[config.mk]
export PLATFORM = ihp-sg13g2
export DESIGN_NAME = rw_arbiter
export DESIGN_NICKNAME = d
export VERILOG_FILES = /design/src/rtl/rw_arbiter.sv
export SDC_FILE = /design/constraint.sdc
export NUM_CORES = 1
export LEC_CHECK = 0
export BUFFER_PORTS_ARGS = -buffer_cell sg13g2_buf_2
export CORE_MARGIN = 20
export CORE_UTILIZATION = 35
export CTS_CLUSTER_SIZE = 8
export DETAILED_ROUTE_END_ITERATION = 7
export GPL_ROUTABILITY_DRIVEN = 0
export HOLD_SLACK_MARGIN = 0.06
export PLACE_DENSITY_LB_ADDON = 0.2
export RECOVER_POWER = 50
export SETUP_SLACK_MARGIN = 0.5
export SLEW_MARGIN = 20
export SYNTH_ARGS = -nofsm -noshare
export SYNTH_HDL_FRONTEND = slang
export SYNTH_SLANG_ARGS = --single-unit
export TNS_END_PERCENT = 100
[constraint.sdc]
create_clock -name clk -period 1.5 [get_ports clk]
set_input_delay 0.075 -clock clk [delete_from_list [all_inputs] [get_ports clk]]
set_output_delay 0.075 -clock clk [all_outputs]
set_load 0.005 [all_outputs]
[src/rtl/rw_arbiter.sv]
// Two-requester round-robin front end for a shared R/W FSM. Latches the granted
// request, issues it, re-issues cancelled attempts up to MAX_RETRY times, then acks.
module rw_arbiter #(
   parameter int MAX_RETRY = 3
) (
   input  logic        clk,
   input  logic        rst_L,
   input  logic        req0,
   input  logic        read0,
   input  logic [15:0] addr0,
   input  logic [63:0] wdata0,
   input  logic        req1,
   input  logic        read1,
   input  logic [15:0] addr1,
   input  logic [63:0] wdata1,
   output logic        ack0,
   output logic        err0,
   output logic        ack1,
   output logic        err1,
   output logic [63:0] rdata,
   output logic        rw_tran_ready,
   output logic        rw_read,
   output logic [15:0] rw_addr,
   output logic [63:0] rw_data_down,
   input  logic        rw_done,
   input  logic        rw_cancel,
   input  logic        rw_recv_ready,
   input  logic [63:0] rw_data_up
);

   typedef enum logic [2:0] {
      IDLE  = 3'd0,
      ISSUE = 3'd1,
      BUSY  = 3'd2,
      GAP   = 3'd3,
      RESP  = 3'd4
   } state_t;

   localparam logic [2:0] MAX_R = 3'(MAX_RETRY);

   state_t      r_state;
   state_t      w_state_next;
   logic        r_gnt;
   logic        r_last;
   logic        r_read;
   logic        r_err;
   logic [15:0] r_addr;
   logic [63:0] r_wdata;
   logic [63:0] r_rdata;
   logic [2:0]  r_retry;

   logic        w_any_req;
   logic        w_gnt_sel;
   logic        w_can_retry;
   logic        w_drive;
   logic        w_resp;

   // On a tie the requester not granted last wins; r_last resets to 1 so req0 wins first.
   assign w_any_req   = req0 | req1;
   assign w_gnt_sel   = (req0 & req1) ? ~r_last : req1;
   assign w_can_retry = (r_retry < MAX_R);

   always_ff @(posedge clk or negedge rst_L) begin
      if (!rst_L) begin
         r_state <= IDLE;
      end else begin
         r_state <= w_state_next;
      end
   end

   always_comb begin
      w_state_next  = r_state;
      w_drive       = 1'b0;
      w_resp        = 1'b0;
      rw_tran_ready = 1'b0;
      case (r_state)
         IDLE: begin
            if (w_any_req) begin
               w_state_next = ISSUE;
            end
         end
         ISSUE: begin
            rw_tran_ready = 1'b1;
            w_drive       = 1'b1;
            w_state_next  = BUSY;
         end
         BUSY: begin
            w_drive = 1'b1;
            if (rw_done) begin
               w_state_next = (rw_cancel && w_can_retry) ? GAP : RESP;
            end
         end
         GAP: begin
            w_state_next = ISSUE;
         end
         RESP: begin
            w_resp       = 1'b1;
            w_state_next = IDLE;
         end
         default: begin
            w_state_next = IDLE;
         end
      endcase

      rw_read      = w_drive ? r_read  : 1'b0;
      rw_addr      = w_drive ? r_addr  : 16'd0;
      rw_data_down = w_drive ? r_wdata : 64'd0;
      ack0         = w_resp & ~r_gnt;
      ack1         = w_resp &  r_gnt;
      err0         = w_resp & ~r_gnt & r_err;
      err1         = w_resp &  r_gnt & r_err;
      rdata        = w_resp ? r_rdata : 64'd0;
   end

   always_ff @(posedge clk or negedge rst_L) begin
      if (!rst_L) begin
         r_gnt   <= 1'b0;
         r_last  <= 1'b1;
         r_read  <= 1'b0;
         r_err   <= 1'b0;
         r_addr  <= 16'd0;
         r_wdata <= 64'd0;
         r_rdata <= 64'd0;
         r_retry <= 3'd0;
      end else begin
         case (r_state)
            IDLE: begin
               if (w_any_req) begin
                  r_gnt   <= w_gnt_sel;
                  r_last  <= w_gnt_sel;
                  r_read  <= w_gnt_sel ? read1  : read0;
                  r_addr  <= w_gnt_sel ? addr1  : addr0;
                  r_wdata <= w_gnt_sel ? wdata1 : wdata0;
                  r_rdata <= 64'd0;
                  r_retry <= 3'd0;
                  r_err   <= 1'b0;
               end
            end
            BUSY: begin
               // A cancelled attempt never leaves stale read data behind.
               if (rw_done && rw_cancel) begin
                  r_rdata <= 64'd0;
                  if (w_can_retry) begin
                     r_retry <= r_retry + 3'd1;
                  end else begin
                     r_err <= 1'b1;
                  end
               end else if (rw_recv_ready && r_read) begin
                  r_rdata <= rw_data_up;
               end
            end
            default: begin
            end
         endcase
      end
   end

endmodule

==> flow_metrics.env <==
export IMPL_die_height_um=244
export IMPL_final_period_minus_worst_setup_slack_ps=1420
export IMPL_grt_antenna_before_repair=0
export IMPL_postRouteAntennaNets=0
export IMPL_cts_clk_slew_worst_paths_ps=30
export IMPL_hold_start="rw_data_up[2]"
export IMPL_final_layout_size_suffix_gt1_share_pct=37.6
export IMPL_number_of_tap_cells_added_at_floorplan=0
export IMPL_drc=0
export IMPL_layout_setup_ws_ps=76.8
export IMPL_synth_area_um2=14500
export IMPL_post_synth_most_frequent_cells="sg13g2_dfrbpq_1 (154), sg13g2_and2_1 (153), sg13g2_inv_1 (153)"
export IMPL_report_final_slew_viol_count=0
export IMPL_critPathMaxStageDelay_ps=260
export IMPL_grt_use_total_pct=10.3
export IMPL_power_ir_vdd_worst_v=0.0197
export IMPL_first_pass_grt_wire_length_um=69000
export IMPL_portBuffers=382
export IMPL_tritoncts="built"
export IMPL_detailroute_wirelength_metal3_um=22500
export IMPL_terminating_pin_of_the_worst_hold_path="r_rdata[2]"
export IMPL_yosysTopAreaCell="sg13g2_dfrbpq_1"
export IMPL_final_cycle_utilization_of_the_critical_path_pct=94.9
export IMPL_cts_sinks=154
export IMPL_run_status="finished, violations left"
export IMPL_die_area_um2=59400
export IMPL_ys_warn_count=1
export IMPL_hpwlAfterDp_um=33400
export IMPL_grt_start_max_net_pins=17
export IMPL_mappedNetlistNets=1081
export IMPL_worstSetupPathType="reg -> reg"
export IMPL_maxCapViolations=0
export IMPL_clkLatencyLatePin_ps=380
export IMPL_drt_pass1_iter_count=4
export IMPL_synth_seq_area_share_pct=52.0
export IMPL_tritoncts_buffers=49
export IMPL_hold_depth=4
export IMPL_detail_routed_via_count_per_cell=5.37
export IMPL_worst_path_buf_inv=4
export IMPL_timing_reg2reg_setup_slack_ps=80
export IMPL_routed_wl_um=48800
export IMPL_post_place_ws_ps=250
export IMPL_synthToLayoutAreaGrowth_pct=78.3
export IMPL_diodes=0
export IMPL_cp_cell_sequence="buf_2 -> or2_2 -> a21o_1 -> a21oi_1 -> buf_1 -> buf_4 -> buf_8 -> o21ai_1"
export IMPL_worst_endpoint_arrival_ps=1680
export IMPL_avgRoutedWirePerCell_um=29.7
export IMPL_design_portCount=383
export IMPL_start_util_pct=35.7
export IMPL_crit_path_top_delay_cell="sg13g2_buf_1"
export IMPL_routed_via_count=8837
export IMPL_slew_headroom_pct=89.7
export IMPL_worst_r2r_startpoint="r_state[0]"
export IMPL_rsz0062_at_grt="yes"
export IMPL_achievable_frequency_mhz=703
export IMPL_fanout_violations=1
export IMPL_worstPathMaxFanout=8
export IMPL_reg2reg_depth=8
export IMPL_regToRegEndpoint="r_rdata[0]"
export IMPL_maximum_count_of_clock_buffers_along_a_single_path=3
export IMPL_finClkSkew_ps=22.2
export IMPL_floorplan_core_area_um2=40700
export IMPL_worst_ep_required_time_ps=1750
export IMPL_initialDrtViolationCount=508
export IMPL_end_kind="flip-flop"
export IMPL_grt_remaining_overflow=0
export IMPL_yosys_cell_count_top_type="sg13g2_dfrbpq_1"
export IMPL_powerDensity_nw_per_um2=783
export IMPL_post_synth_num_cell_types=25
export IMPL_leakage_nw=1260
export IMPL_ys_flop_type="sg13g2_dfrbpq_1"
export IMPL_tightestPinTransition_ps=259
export IMPL_wl_metal4_um=1600
export IMPL_final_setup_tns_ps=0
export IMPL_postSynthRegisterBits=154
export IMPL_ctsRootBufferMaster="sg13g2_buf_8"
export IMPL_hold_path_class="in -> reg"
export IMPL_first_global_vias=9149
export IMPL_die_width_um=244
export IMPL_placementRows=53
export IMPL_ctsHtreeMaxLevel=5
export IMPL_violations="max-fanout violations"
export IMPL_synth_area_top_cells="sg13g2_dfrbpq_1 (52%), sg13g2_and2_1 (9.6%), sg13g2_o21ai_1 (9.3%)"
export IMPL_synth_avg_cell_area_um2=17.1
export IMPL_final_nets=1876
export IMPL_netlist_instances=848
export IMPL_worstSetupStartpointType="flip-flop"
export IMPL_wirelength_metal2_um=24700
export IMPL_final_hold_violation_count=0
export IMPL_finalSetupViolCount=0
export IMPL_critical_path_top_delay_family="buffers and inverters"
export IMPL_netlist_area_leader_share_pct=52.0
## cell usage in the layout (no fill, tap or decap), drive strengths merged, types with 6 or more instances in the layout
cell           n
buf          621
dlygate4sd3  232
inv          159
dfrbpq       154
and2         153
o21ai        148
a22oi         82
nand2         68
nor2           8
a21oi          6
## layout make-up
class / count / area (µm²)
multi-input combinational: 481 / 4620
sequential: 154 / 7550
clock buffer: 49 / 1500
clock inverter: 6 / 32.7
fill: 1873 / 14800
timing repair buffer: 804 / 11300
inverter: 153 / 838
## flip-flops by register name, indices dropped and copies added, names as in the netlist
signal   flops
r_last       1
r_read       1
r_rdata     64
r_state      3
r_gnt        1
r_wdata     64
r_err        1
r_addr      16
r_retry      3
## per-stage QoR
stage / instance area, µm² / utilization, % / total power [W] / hold slack [ps] / instances
2_1_floorplan: 14500 / - / 0.0114 / 171 / 848
3_3_place_gp: 17400 / 42.7 / 0.0124 / 236 / 1292
5_1_grt: 25900 / 63.6 / 0.0211 / 147 / 1647
4_1_cts: 24400 / 60.0 / 0.0191 / 70.2 / 1612
3_5_place_dp: 17400 / 42.7 / 0.0124 / 240 / 1292
6_report: 25900 / 63.6 / 0.0203 / 233 / 1647
## where the power goes
part	switching, W	internal [W]	total (W)
Sequential	0.000522	0.00750	0.00802
Combinational	0.00302	0.00461	0.00763
Clock	0.00144	0.00317	0.00461
## cell families (layout without fill, tap and decap cells)
kind of cell,count (synthesis),in the layout,synth area share (%)
buffers and inverters,213,1012,17.4
AND/OR/NAND/NOR,242,242,14.5
AO/OA/AOI/OAI,239,239,16.1
flip-flops,154,154,52.0
## how the worst max path moves through the flow
| stage | startpoint | end | slack [ps] | depth (start not counted) |
|---|---|---|---|---|
| global route | r_state[0] | r_wdata[22] | 70 | 10 |
| detailed placement | r_state[0] | r_wdata[49] | 250 | 6 |
| CTS | r_state[0] | rdata[13] | 170 | 6 |
| finish | r_state[0] | r_rdata[0] | 80 | 8 |
| floorplan | r_state[0] | r_addr[0] | 510 | 7 |
| global placement | r_state[0] | r_rdata[40] | 280 | 7 |
## tightest hold or removal path, cell delays in order
cell and delay, ps:
sg13g2_dlygate4sd3_1 360, sg13g2_buf_2 80, sg13g2_nand2_2 30, sg13g2_o21ai_1 30
## timing repair
item | 4_1_cts | 5_1_grt
endpoints found under the setup margin | 297 | 297
resized for setup | 188 | 168
hold buffers | 231 | 1
setup buffers | 34 | 34
hold endpoints to repair | 151 | 1
pin swaps | 64 | 130
## metal layers
| layer | GRT usage (%) | part of all wire (%) | vias up |
|---|---|---|---|
| Metal3 | 17.1 | 46 | 224 |
| Metal2 | 24.5 | 51 | 4159 |
| Metal5 | 0 | 0 | - |
| Metal1 | - | - | 4454 |
| Metal4 | 0.193 | 3.3 | 0 |
(Power assumes the default switching activity.)
